`src/rtl/pipelined_cla_adder_pkg.sv`:
```
//==============================================================================
// Module      : pipelined_cla_adder_pkg
// Description : Shared constants for the pipelined carry-lookahead adder:
//               default operand width, bits per pipeline stage and the
//               derivation of the pipeline depth.
// Revision    : 1.0 - initial release
//==============================================================================
`default_nettype none

package pipelined_cla_adder_pkg;

    // Default operand/sum width in bits
    localparam int c_CLA_WIDTH = 16;

    // Default number of bits added by one pipeline stage
    localparam int c_CLA_SEG   = 4;

    // Pipeline depth: one stage per segment. WIDTH must be a multiple of SEG
    // and span at least two segments.
    function automatic int cla_stages(input int width, input int seg);
        return width / seg;
    endfunction

    localparam int c_CLA_STAGES = cla_stages(c_CLA_WIDTH, c_CLA_SEG);

endpackage : pipelined_cla_adder_pkg

`default_nettype wire

```
`src/rtl/pipelined_cla_adder_cla_segment.sv`:
```
//==============================================================================
// Module      : cla_segment
// Description : SEG-bit carry-lookahead adder slice. Every carry is formed
//               directly from generate/propagate terms and the slice carry-in,
//               so no carry ripples bit to bit. Also exports the carry into
//               the slice MSB, which the top slice uses for overflow.
// Revision    : 1.0 - initial release
//==============================================================================
`default_nettype none

module cla_segment
    import pipelined_cla_adder_pkg::*;
#(
    parameter int SEG = c_CLA_SEG
) (
    input  logic [SEG-1:0] a,
    input  logic [SEG-1:0] b,
    input  logic           c_in,
    output logic [SEG-1:0] s,
    output logic           c_out,
    output logic           c_msb_in
);

    logic [SEG-1:0] w_p;
    logic [SEG-1:0] w_g;
    logic [SEG:0]   w_c;

    assign w_p = a ^ b;
    assign w_g = a & b;

    // Lookahead carries: c[i+1] = g[i] | p[i]g[i-1] | ... | p[i..0]c_in
    always_comb begin
        logic w_term;
        w_term = 1'b1;
        w_c    = '0;
        w_c[0] = c_in;
        for (int i = 0; i < SEG; i++) begin
            w_term     = 1'b1;
            w_c[i + 1] = 1'b0;
            for (int j = i; j >= 0; j--) begin
                w_c[i + 1] = w_c[i + 1] | (w_term & w_g[j]);
                w_term     = w_term & w_p[j];
            end
            w_c[i + 1] = w_c[i + 1] | (w_term & c_in);
        end
    end

    assign s        = w_p ^ w_c[SEG-1:0];
    assign c_out    = w_c[SEG];
    assign c_msb_in = w_c[SEG-1];

endmodule : cla_segment

`default_nettype wire

```
`src/rtl/pipelined_cla_adder.sv`:
```
//==============================================================================
// Module      : pipelined_cla_adder
// Description : WIDTH-bit add/subtract unit built as a STAGES-deep pipeline,
//               one SEG-bit carry-lookahead slice per stage. Operands that a
//               stage has not consumed yet travel with the transaction
//               (input skewing) together with the partial sum and the sub
//               flag. Valid/ready handshake on both sides; a result held at
//               the output freezes the whole pipeline. Latency is STAGES
//               rising edges counting the accepting edge.
// Revision    : 1.0 - initial release
//==============================================================================
`default_nettype none

module pipelined_cla_adder
    import pipelined_cla_adder_pkg::*;
#(
    parameter int WIDTH = c_CLA_WIDTH,
    parameter int SEG   = c_CLA_SEG
) (
    input  logic             clk,
    input  logic             rst,
    input  logic             in_valid,
    output logic             in_ready,
    input  logic [WIDTH-1:0] in1,
    input  logic [WIDTH-1:0] in2,
    input  logic             cin,
    input  logic             sub,
    output logic             out_valid,
    input  logic             out_ready,
    output logic [WIDTH-1:0] sum,
    output logic             cout,
    output logic             ovf
);

    localparam int c_STAGES = cla_stages(WIDTH, SEG);

    // Stage registers: stage k holds the sum through segment k and its carry
    logic [c_STAGES-1:0] r_vld;
    logic [c_STAGES-1:0] r_c;
    logic [WIDTH-1:0]    r_sum [c_STAGES];
    logic                r_ovf;

    // Operands and mode travelling along with the transaction; the last
    // stage has no later consumer, so these stop one stage short
    logic [WIDTH-1:0]    r_a   [c_STAGES-1];
    logic [WIDTH-1:0]    r_b   [c_STAGES-1];
    logic [c_STAGES-2:0] r_sub;

    // Per-stage combinational next values
    logic [SEG-1:0]      w_a_seg   [c_STAGES];
    logic [SEG-1:0]      w_b_seg   [c_STAGES];
    logic [SEG-1:0]      w_s       [c_STAGES];
    logic [WIDTH-1:0]    w_sum_nxt [c_STAGES];
    logic [c_STAGES-1:0] w_cin;
    logic [c_STAGES-1:0] w_cout;
    logic [c_STAGES-1:0] w_vld_nxt;
    logic [WIDTH-1:0]    w_a_nxt   [c_STAGES-1];
    logic [WIDTH-1:0]    w_b_nxt   [c_STAGES-1];
    logic [c_STAGES-2:0] w_sub_nxt;
    logic                w_cmsb_last;
    logic                w_stall;

    // A result waiting on the consumer freezes every stage
    assign w_stall  = r_vld[c_STAGES-1] & ~out_ready;
    assign in_ready = ~w_stall;

    for (genvar k = 0; k < c_STAGES; k++) begin : g_stage
        localparam logic [WIDTH-1:0] c_SEG_MASK =
            {{(WIDTH-SEG){1'b0}}, {SEG{1'b1}}} << (k * SEG);

        if (k == 0) begin : g_head
            // Subtraction is A + ~B + 1: invert B and force the carry-in
            assign w_a_seg[k]   = in1[SEG-1:0];
            assign w_b_seg[k]   = in2[SEG-1:0] ^ {SEG{sub}};
            assign w_cin[k]     = sub | cin;
            assign w_vld_nxt[k] = in_valid;
            assign w_sum_nxt[k] = WIDTH'(w_s[k]);
        end else begin : g_body
            assign w_a_seg[k]   = r_a[k-1][k*SEG +: SEG];
            assign w_b_seg[k]   = r_b[k-1][k*SEG +: SEG] ^ {SEG{r_sub[k-1]}};
            assign w_cin[k]     = r_c[k-1];
            assign w_vld_nxt[k] = r_vld[k-1];
            assign w_sum_nxt[k] = (r_sum[k-1] & ~c_SEG_MASK)
                                | (WIDTH'(w_s[k]) << (k * SEG));
        end

        if (k < c_STAGES - 1) begin : g_fwd
            if (k == 0) begin : g_fwd_head
                assign w_a_nxt[k]   = in1;
                assign w_b_nxt[k]   = in2;
                assign w_sub_nxt[k] = sub;
            end else begin : g_fwd_body
                assign w_a_nxt[k]   = r_a[k-1];
                assign w_b_nxt[k]   = r_b[k-1];
                assign w_sub_nxt[k] = r_sub[k-1];
            end
        end

        // Only the top slice's MSB carry-in matters (overflow detection)
        if (k == c_STAGES - 1) begin : g_tail
            cla_segment #(.SEG(SEG)) u_seg (
                .a        (w_a_seg[k]),
                .b        (w_b_seg[k]),
                .c_in     (w_cin[k]),
                .s        (w_s[k]),
                .c_out    (w_cout[k]),
                .c_msb_in (w_cmsb_last)
            );
        end else begin : g_inner
            logic w_cmsb_unused;
            cla_segment #(.SEG(SEG)) u_seg (
                .a        (w_a_seg[k]),
                .b        (w_b_seg[k]),
                .c_in     (w_cin[k]),
                .s        (w_s[k]),
                .c_out    (w_cout[k]),
                .c_msb_in (w_cmsb_unused)
            );
        end
    end

    // Advance all stages together; bubbles move through as invalid stages
    always_ff @(posedge clk or negedge rst) begin
        if (!rst) begin
            r_vld <= '0;
            r_c   <= '0;
            r_sub <= '0;
            r_ovf <= 1'b0;
            for (int k = 0; k < c_STAGES; k++) begin
                r_sum[k] <= '0;
            end
            for (int k = 0; k < c_STAGES - 1; k++) begin
                r_a[k] <= '0;
                r_b[k] <= '0;
            end
        end else if (!w_stall) begin
            r_vld <= w_vld_nxt;
            r_c   <= w_cout;
            r_sub <= w_sub_nxt;
            r_ovf <= w_cmsb_last ^ w_cout[c_STAGES-1];
            for (int k = 0; k < c_STAGES; k++) begin
                r_sum[k] <= w_sum_nxt[k];
            end
            for (int k = 0; k < c_STAGES - 1; k++) begin
                r_a[k] <= w_a_nxt[k];
                r_b[k] <= w_b_nxt[k];
            end
        end
    end

    assign out_valid = r_vld[c_STAGES-1];
    assign sum       = r_sum[c_STAGES-1];
    assign cout      = r_c[c_STAGES-1];
    assign ovf       = r_ovf;

endmodule : pipelined_cla_adder

`default_nettype wire

```
`config.mk`:
```
export PLATFORM = ihp-sg13g2
export DESIGN_NAME = pipelined_cla_adder
export DESIGN_NICKNAME = d
export VERILOG_FILES = /design/src/rtl/pipelined_cla_adder_pkg.sv /design/src/rtl/pipelined_cla_adder_cla_segment.sv /design/src/rtl/pipelined_cla_adder.sv
export SDC_FILE = /design/constraint.sdc
export NUM_CORES = 1
export LEC_CHECK = 0
export BUFFER_PORTS_ARGS = -buffer_cell sg13g2_buf_4
export CAP_MARGIN = 30
export CORE_AREA = 24 24 184 187
export DETAILED_ROUTE_END_ITERATION = 8
export DIE_AREA = 0 0 208 211
export PLACE_DENSITY = 0.51
export SLEW_MARGIN = 20
export SYNTH_ARGS = -nofsm -noshare
export SYNTH_HDL_FRONTEND = slang
export SYNTH_SLANG_ARGS = --single-unit
export TNS_END_PERCENT = 50
```
`constraint.sdc`:
```
create_clock -name clk -period 2.05 [get_ports clk]
set_input_delay 0.41 -clock clk [delete_from_list [all_inputs] [get_ports clk]]
set_output_delay 0.41 -clock clk [all_outputs]
set_load 0.01 [all_outputs]
```
==> results of run 1 <==
## metal layers
layer   part of all wire (%)  vias up
Metal1                     -     1681
Metal2                    49     1350
Metal3                    50       12
Metal4                  0.50        0
Metal5                     0        -
## tightest hold or removal path, stage by stage
cell,delay (ps)
buf_4,60
nand2_1,30
o21ai_1,40
## area by class of cell
| class | count | share of cell area (%) |
|---|---|---|
| clock buffers | 17 | 7.27 |
| clock inverters | 12 | 0.634 |
| inverters | 9 | 0.493 |
| multi-input cells | 270 | 32.6 |
| flip-flops and latches | 100 | 47.5 |
| repair buffers | 102 | 11.4 |
## layout by cell type (no fill, tap or decap), drive strengths merged
master	instances
or2	1
dfrbpq	100
nand2b	10
nand2	20
nor4	2
xor2	13
nor2b	8
inv	21
nor3	9
and2	5
a221oi	10
nor2	21
nand3	2
a21o	1
a22oi	4
a21oi	26
or3	2
o21ai	32
mux2	71
xnor2	31
and4	2
buf	119
## registers in the layout (all words and copies together), names as in the netlist
signal  count
ovf         1
r_a        24
r_b        24
r_c         4
r_sub       3
r_sum      24
r_vld       4
sum        16
## report_power, final
part           internal [W]  switching [W]
sequential          0.00377       0.000382
combinational       0.00120       0.000918
clock               0.00119       0.000592
total               0.00615        0.00189
## through the flow
step / area, sq um / utilization, % / setup slack [ps] / cells
3_3_place_gp: 9490 / 37.4 / 521 / 481
4_1_cts: 10300 / 40.6 / 652 / 510
5_1_grt: 10300 / 40.6 / 524 / 510
3_5_place_dp: 9490 / 37.4 / 512 / 481
6_report: 10300 / 40.6 / 649 / 510
2_1_floorplan: 8790 / - / 706 / 429
## cell families (layout without fill, tap and decap cells)
logic type      Yosys count  count (layout)
compound gates           73              73
xor+xnor                 44              44
buf+inv                  59             140
flops                   100             100
mux                      71              71
simple gates             82              82
## final timing paths
path                       slack [ps]  depth (start not counted)       from        end
setup / recovery                  650                          7   r_sub[2]    sum[15]
hold / removal                    280                          3     in1[5]    r_a[37]
setup reg to reg                  650                          7   r_sub[2]    sum[15]
hold reg to reg                   280                          2  r_sum[48]  r_sum[48]
max in group asynchronous        1170                          3        rst   r_sub[0]
min in group asynchronous         340                          1        rst    r_a[44]
==> flow_metrics.tcl, run 1 <==
set metrics [dict create \
    outcome "finished, violations left" \
    violations "fanout limit" \
    yosysMostFrequentCell "dfrbpq_1" \
    synth_compound_area_share_pct 8.28 \
    taps 0 \
    slowest_stage "o21ai_1" \
    dieArea_sq_um 43900 \
    grt_usage_pct 4.44 \
    antenna_found_initial 0 \
    synth.top_cell.area_share_pct 55.8 \
    synthSimpleGateAreaFrac_pct 8.05 \
    p_per_area_nw_per_um2 781 \
    gp_congestion 0.460 \
    die_h_um 211 \
    ys.flop_type "dfrbpq_1" \
    fin_tns_setup_ps 0 \
    min_period_ps 1400 \
    max_stage_delay_ps 260 \
    fin_skew_ps 3.48 \
    diodes 0 \
    crit_family "compound AO/OA/AOI/OAI gates" \
    cap_violations 0 \
    syn_nets 467 \
    cts_buffers 17 \
    setup_viol 0 \
    grt_pass1_wl_um 21900 \
    vias_per_cell 5.97 \
    fmax_ghz 0.714 \
    drv_fanout 1 \
    ant_nets 0 \
    synthMuxAreaShare_pct 14.7 \
    end_kind "flip-flop" \
    hp-class "input port to flip-flop" \
    core_area_sq_um 25400 \
    cts_root_buf "buf_8" \
    wl_um 13800 \
    rows 42 \
    grtUsagemetal4_pct 0 \
    synth_cell_type_count 29 \
    syn_inst 429 \
    wl_per_cell_um 27.1 \
    fin_nets 538 \
    syn-cell-area_sq_um 8790 \
    drtIter0Drc 67 \
    use_metal3_pct 8.08 \
    fp.dieW_um 208 \
    drt_pass1_iterations 4 \
    critPathBufInv 1 \
    cts_sinks 100 \
    synth_area_leaders "dfrbpq_1 (56%), mux2_1 (14%), xnor2_1 (5.1%)" \
    worst_pin_slew_ps 299 \
    grt_pass1_vias 3358 \
    avgSynthCellArea_sq_um 20.5 \
    total_power_w 0.00804 \
    wl_metal2_um 6840 \
    finalMaxSlewViolations 0 \
    synth_xor_area_share_pct 7.27 \
    max_slew_margin_pct 88.1 \
    dr_total_vias 3043 \
    syn_to_final_growth_pct 17.3 \
    dp_hpwl_um 10500 \
    required_ps 2230 \
    wl_metal3_um 6930 \
    timing.hold.ws_ps 276 \
    cts_resized 0 \
    overflow 0 \
    clk_pin_slew_ps 30 \
    hold_violations 0 \
    synth_top_area_cell "dfrbpq_1" \
    ys_seq_area_share_pct 55.8 \
    critPathLaunchType "flip-flop" \
    cts_setup_buffers 0 \
    path_max_fanout 5 \
    grt_start_max_net_pins 17 \
    p_leak_nw 1020 \
    cp.arrival_ps 1580 \
    finalCritPeriodShare_pct 68.3 \
    drcViolationCount 0 \
    synth_comb_area_leader "multiplexers" \
    route.metal4.wl_um 69 \
    tritoncts "done" \
    ys_ff_latch 100 \
    ir_drop_uv 5020 \
    multi_input_area_sq_um 3360 \
    drive_above_1_share_pct 16.7 \
    clk_latency_ps 300 \
    grt_setup_unrepaired "no" \
    ios 58 \
    cts.htree.levels 4 \
    crit_chain "buf_1 -> and2_1 -> a22oi_1 -> o21ai_1 -> a21oi_1 -> nor4_1 -> nor3_1" \
    fillers 1506 \
    hold_buffers 0 \
    synth_commonest_cells "dfrbpq_1 (100), mux2_1 (70), o21ai_1 (32)" \
    use_metal2_pct 9.81 \
    cts_buffer_depth 2 \
    synth_warnings 1 \
    seq_area_sq_um 4900 \
    critPathKind "flip-flop to flip-flop" \
    grt.busiest_layer "Metal2" \
    initial_core_util_pct 34.6 \
    portBuffers 57 \
]
No activity file was read; power rests on OpenSTA's default activity.
==> run 2: changes to the inputs <==
Clock period 2.05 ns to 1.3 ns, I/O delays scaled along.
==> run 2 against run 1 <==
The run still ends with fanout limit unresolved. Register-to-register slack worse by 520 ps. Cell area increased by 1.6%. Utilization is 0.66 points higher. Non-clock buffer count is 14 higher. First-iteration DRC count up 57%. Critical path type unchanged. Largest power group unchanged.
==> flow_metrics.tcl, run 2 (synthesis results as in run 1) <==
set metrics [dict create \
    required_ps 1480 \
    finalMaxSlewViolations 0 \
    p_per_area_nw_per_um2 1220 \
    syn_to_final_growth_pct 19.2 \
    end_kind "flip-flop" \
    violations "fanout limit" \
    initial_core_util_pct 34.6 \
    tritoncts "done" \
    hold_violations 0 \
    taps 0 \
    ios 58 \
    dieArea_sq_um 43900 \
    die_h_um 211 \
    rows 42 \
    crit_chain "xor2_1 -> and2_1 -> a221oi_1 -> nor4_2 -> xnor2_1 -> a21oi_1" \
    wl_per_cell_um 26.1 \
    dr_total_vias 3047 \
    fp.dieW_um 208 \
    cts_root_buf "buf_8" \
    path_max_fanout 8 \
    drt_pass1_iterations 4 \
    wl_um 13700 \
    overflow 0 \
    timing.hold.ws_ps 120 \
    cp.arrival_ps 1350 \
    drive_above_1_share_pct 19.1 \
    layout_commonest_cell "dfrbpq_1" \
    finalCritPeriodShare_pct 90.4 \
    grt_setup_unrepaired "no" \
    setup_viol 0 \
    worst_pin_slew_ps 245 \
    reg.largest.list "r_a: 24 flops, r_b: 24 flops, r_sum: 24 flops" \
    antenna_found_initial 0 \
    cap_violations 0 \
    critPathLaunchType "flip-flop" \
    cts.htree.levels 4 \
    slowest_stage "dfrbpq_1" \
    outcome "finished, violations left" \
    clk_pin_slew_ps 30 \
    p_leak_nw 1010 \
    max_stage_delay_ps 290 \
    drv_fanout 1 \
    core_area_sq_um 25400 \
    drtIter0Drc 105 \
    drcViolationCount 0 \
    cts_sinks 100 \
    vias_per_cell 5.81 \
    gp_congestion 0.462 \
    diodes 0 \
    layout_common_cells "dfrbpq_1 (99), mux2_1 (70), buf_4 (58), buf_1 (41), o21ai_1 (32)" \
    clk_latency_ps 300 \
    ir_drop_uv 28900 \
    fin_nets 552 \
    cts_buffers 17 \
    hp-class "input port to flip-flop" \
    max_slew_margin_pct 90.2 \
    dp_hpwl_um 10800 \
    grt_start_max_net_pins 17 \
    fmax_ghz 0.851 \
    portBuffers 57 \
    grt_pass1_vias 3460 \
    fin_skew_ps 5.93 \
    min_period_ps 1170 \
    ant_nets 0 \
    cts_buffer_depth 2 \
    critPathKind "flip-flop to flip-flop" \
    grt_usage_pct 4.47 \
    grt_pass1_wl_um 22400 \
    fin_tns_setup_ps 0 \
    reg2reg_slack_ps 130 \
]
## run 2: path summary, 6_finish.rpt
| kind | cells after the start | from | to |
|---|---|---|---|
| max | 6 | r_sub[0] | r_sum[39] |
| max reg2reg | 6 | r_sub[0] | r_sum[39] |
| min | 3 | in1[5] | r_a[37] |
| min in group asynchronous | 1 | rst | sum[12] |
| min reg2reg | 2 | r_a[42] | r_a[26] |
| max in group asynchronous | 4 | rst | r_b[28] |
## run 2: power by group
part | switching, W | total, W | internal (W)
clock | 0.000905 | 0.00277 | 0.00187
combinational | 0.00148 | 0.00345 | 0.00197
sequential | 0.000588 | 0.00654 | 0.00595
## run 2: layout make-up
type | instances | area, sq um
Fill cell | 1506 | 14900
Timing Repair Buffer | 116 | 1340
Inverter | 9 | 52.6
Clock inverter | 12 | 65.3
Multi-Input combinational cell | 270 | 3370
Sequential cell | 100 | 4900
Clock buffer | 17 | 749
## run 2: timing repair
action / in CTS / in global routing
setup buffers: 0 / 3
pin swaps: 0 / 2
hold buffers: 0 / 0
endpoints found under the setup margin: 1 / 5
gates resized for setup: 1 / 2
## run 2: per-stage QoR
step	instance area (sq um)	power [W]	worst slack [ps]	util (%)	instances
floorplan	8790	0.00913	187	-	429
global placement	9620	0.00998	116	37.9	491
detailed placement	9630	0.0100	81.3	37.9	492
CTS	10400	0.0129	4.11	41.2	521
global route	10500	0.0135	18.1	41.3	524
finish	10500	0.0128	125	41.3	524
## run 2: metal layers
metal,GRT usage [%],wire length (um),up-vias
Metal1,-,-,1716
Metal5,0,0,-
Metal3,8.07,6770,21
Metal4,0.0890,105,0
Metal2,9.88,6790,1310
## run 2: critical path: cells and delay by family (launching register included)
family	cells	cell delay, ps
AO/OA/AOI/OAI	2	120
XOR/XNOR	2	320
flip-flops	1	290
AND/OR/NAND/NOR	2	320
==> run 3: changes to the inputs <==
Settings changed: MAX_ROUTING_LAYER set to Metal4.
==> run 3 against run 2 <==
The flow still finishes with violations (fanout limit). Via count down 0.46%. Power barely moved. Critical path depth unchanged. Register-to-register slack barely moved. Critical path type unchanged. Highest routed layer unchanged.
==> flow_metrics.tcl, run 3 (synthesis results as in run 1) <==
set metrics [dict create \
    outcome "finished, violations left" \
    violations "fanout limit" \
    cp.arrival_ps 1360 \
    tritoncts "done" \
    cts_sinks 100 \
    dp_hpwl_um 10800 \
    layout_commonest_cell "dfrbpq_1" \
    rows 42 \
    wl_um 13700 \
    layout_common_cells "dfrbpq_1 (99), mux2_1 (70), buf_4 (58), buf_1 (41), o21ai_1 (32)" \
    initial_core_util_pct 34.6 \
    overflow 0 \
    fin_skew_ps 5.78 \
    wl_per_cell_um 26.1 \
    drive_above_1_share_pct 19.1 \
    core_area_sq_um 25400 \
    r2r_cells 6 \
    final_cells 524 \
    clk_latency_ps 300 \
    portBuffers 57 \
    fmax_ghz 0.844 \
    rr_startpoint "r_sub[0]" \
    fin_nets 552 \
    multi_input_area_sq_um 3370 \
    required_ps 1480 \
    seq_area_sq_um 4900 \
    ir_drop_uv 28900 \
    cts.htree.levels 4 \
    dp.cells 492 \
    dieArea_sq_um 43900 \
    taps 0 \
    gp_congestion 0.565 \
    finalMaxSlewViolations 0 \
    drv_fanout 1 \
    total_power_w 0.0128 \
    finalCritPeriodShare_pct 91.2 \
    max_slew_margin_pct 90.2 \
    hold_violations 0 \
    critPathKind "flip-flop to flip-flop" \
    drcViolationCount 0 \
    whs_path_depth 3 \
    fp.dieW_um 208 \
    slowest_stage "dfrbpq_1" \
    drt_pass1_iterations 4 \
    drtIter0Drc 104 \
    p_leak_nw 1010 \
    cap_violations 0 \
    reg2reg_slack_ps 110 \
    ant_nets 0 \
    fillers 1506 \
    grt_pass1_wl_um 22400 \
    grt_setup_unrepaired "no" \
    r2r_end "r_sum[39]" \
    timing.hold.ws_ps 121 \
    crit_chain "xor2_1 -> and2_1 -> a221oi_1 -> nor4_2 -> xnor2_1 -> a21oi_1" \
    vias_per_cell 5.79 \
    grt_usage_pct 6.18 \
    grt_start_max_net_pins 17 \
    hp-class "input port to flip-flop" \
    reg.largest.list "r_a: 24 flops, r_b: 24 flops, r_sum: 24 flops" \
    setup_viol 0 \
    diodes 0 \
    p_per_area_nw_per_um2 1220 \
    die_h_um 211 \
    syn_to_final_growth_pct 19.2 \
    grt_pass1_vias 3480 \
    antenna_found_initial 0 \
    dr_total_vias 3033 \
    cts_buffers 17 \
    fin_tns_setup_ps 0 \
    min_period_ps 1190 \
    hold_buffers 0 \
    critPathLaunchType "flip-flop" \
    cts_root_buf "buf_8" \
    max_stage_delay_ps 300 \
    clk_pin_slew_ps 30 \
    ios 58 \
    path_max_fanout 8 \
    worst_pin_slew_ps 245 \
    holdPathEnd "r_a[37]" \
    end_kind "flip-flop" \
    hold_path.startpoint "in1[5]" \
    cts_buffer_depth 2 \
]
[run 3: cell type report]
| type | count | area share, % |
|---|---|---|
| flip-flops and latches | 100 | 46.8 |
| multi-input cells | 270 | 32.2 |
| repair buffers | 116 | 12.8 |
| clock buffers | 17 | 7.16 |
| clock inverters | 12 | 0.624 |
| inverters | 9 | 0.502 |
[run 3: worst max-delay path by stage]
stage / startpoint / to / slack (ps) / cells after the start
floorplan: in2[0] / r_sum[51] / 190 / 7
global placement: out_ready / r_c[0] / 120 / 6
detailed placement: r_sub[2] / sum[15] / 80 / 6
CTS: r_vld[3] / in_ready / 4 / 4
global route: r_b[36] / r_c[1] / 20 / 6
finish: r_sub[0] / r_sum[39] / 110 / 6
[run 3: metal layers]
| metal | vias up | track usage, % | wire length [um] |
|---|---|---|---|
| Metal5 | - | - | 0 |
| Metal4 | 0 | 0.0890 | 103 |
| Metal3 | 20 | 8.06 | 6730 |
| Metal2 | 1299 | 9.92 | 6840 |
| Metal1 | 1714 | - | - |
[run 3: power by group]
part           internal (W)  switching, W
clock               0.00187      0.000908
combinational       0.00197       0.00148
sequential          0.00595      0.000592
total               0.00979       0.00298
[run 3: through the flow]
step | instance area (sq um) | setup WS [ps] | utilization [%]
finish | 10500 | 115 | 41.3
global route | 10500 | 18.5 | 41.3
CTS | 10400 | 4.11 | 41.2
detailed placement | 9630 | 81.3 | 37.9
global placement | 9620 | 116 | 37.9
floorplan | 8790 | 187 | -
[run 3: what timing repair did]
item / 4_1_cts / 5_1_grt
setup buffers: 0 / 3
pin swaps: 0 / 2
gates resized for setup: 1 / 2
cloned: 0 / 0
endpoints found under the setup margin: 1 / 5
[run 3: critical path, delay by kind of cell (launching register included)]
kind	cells	cell delay, ps
compound gates	2	120
xor+xnor	2	320
flops	1	300
simple gates	2	320
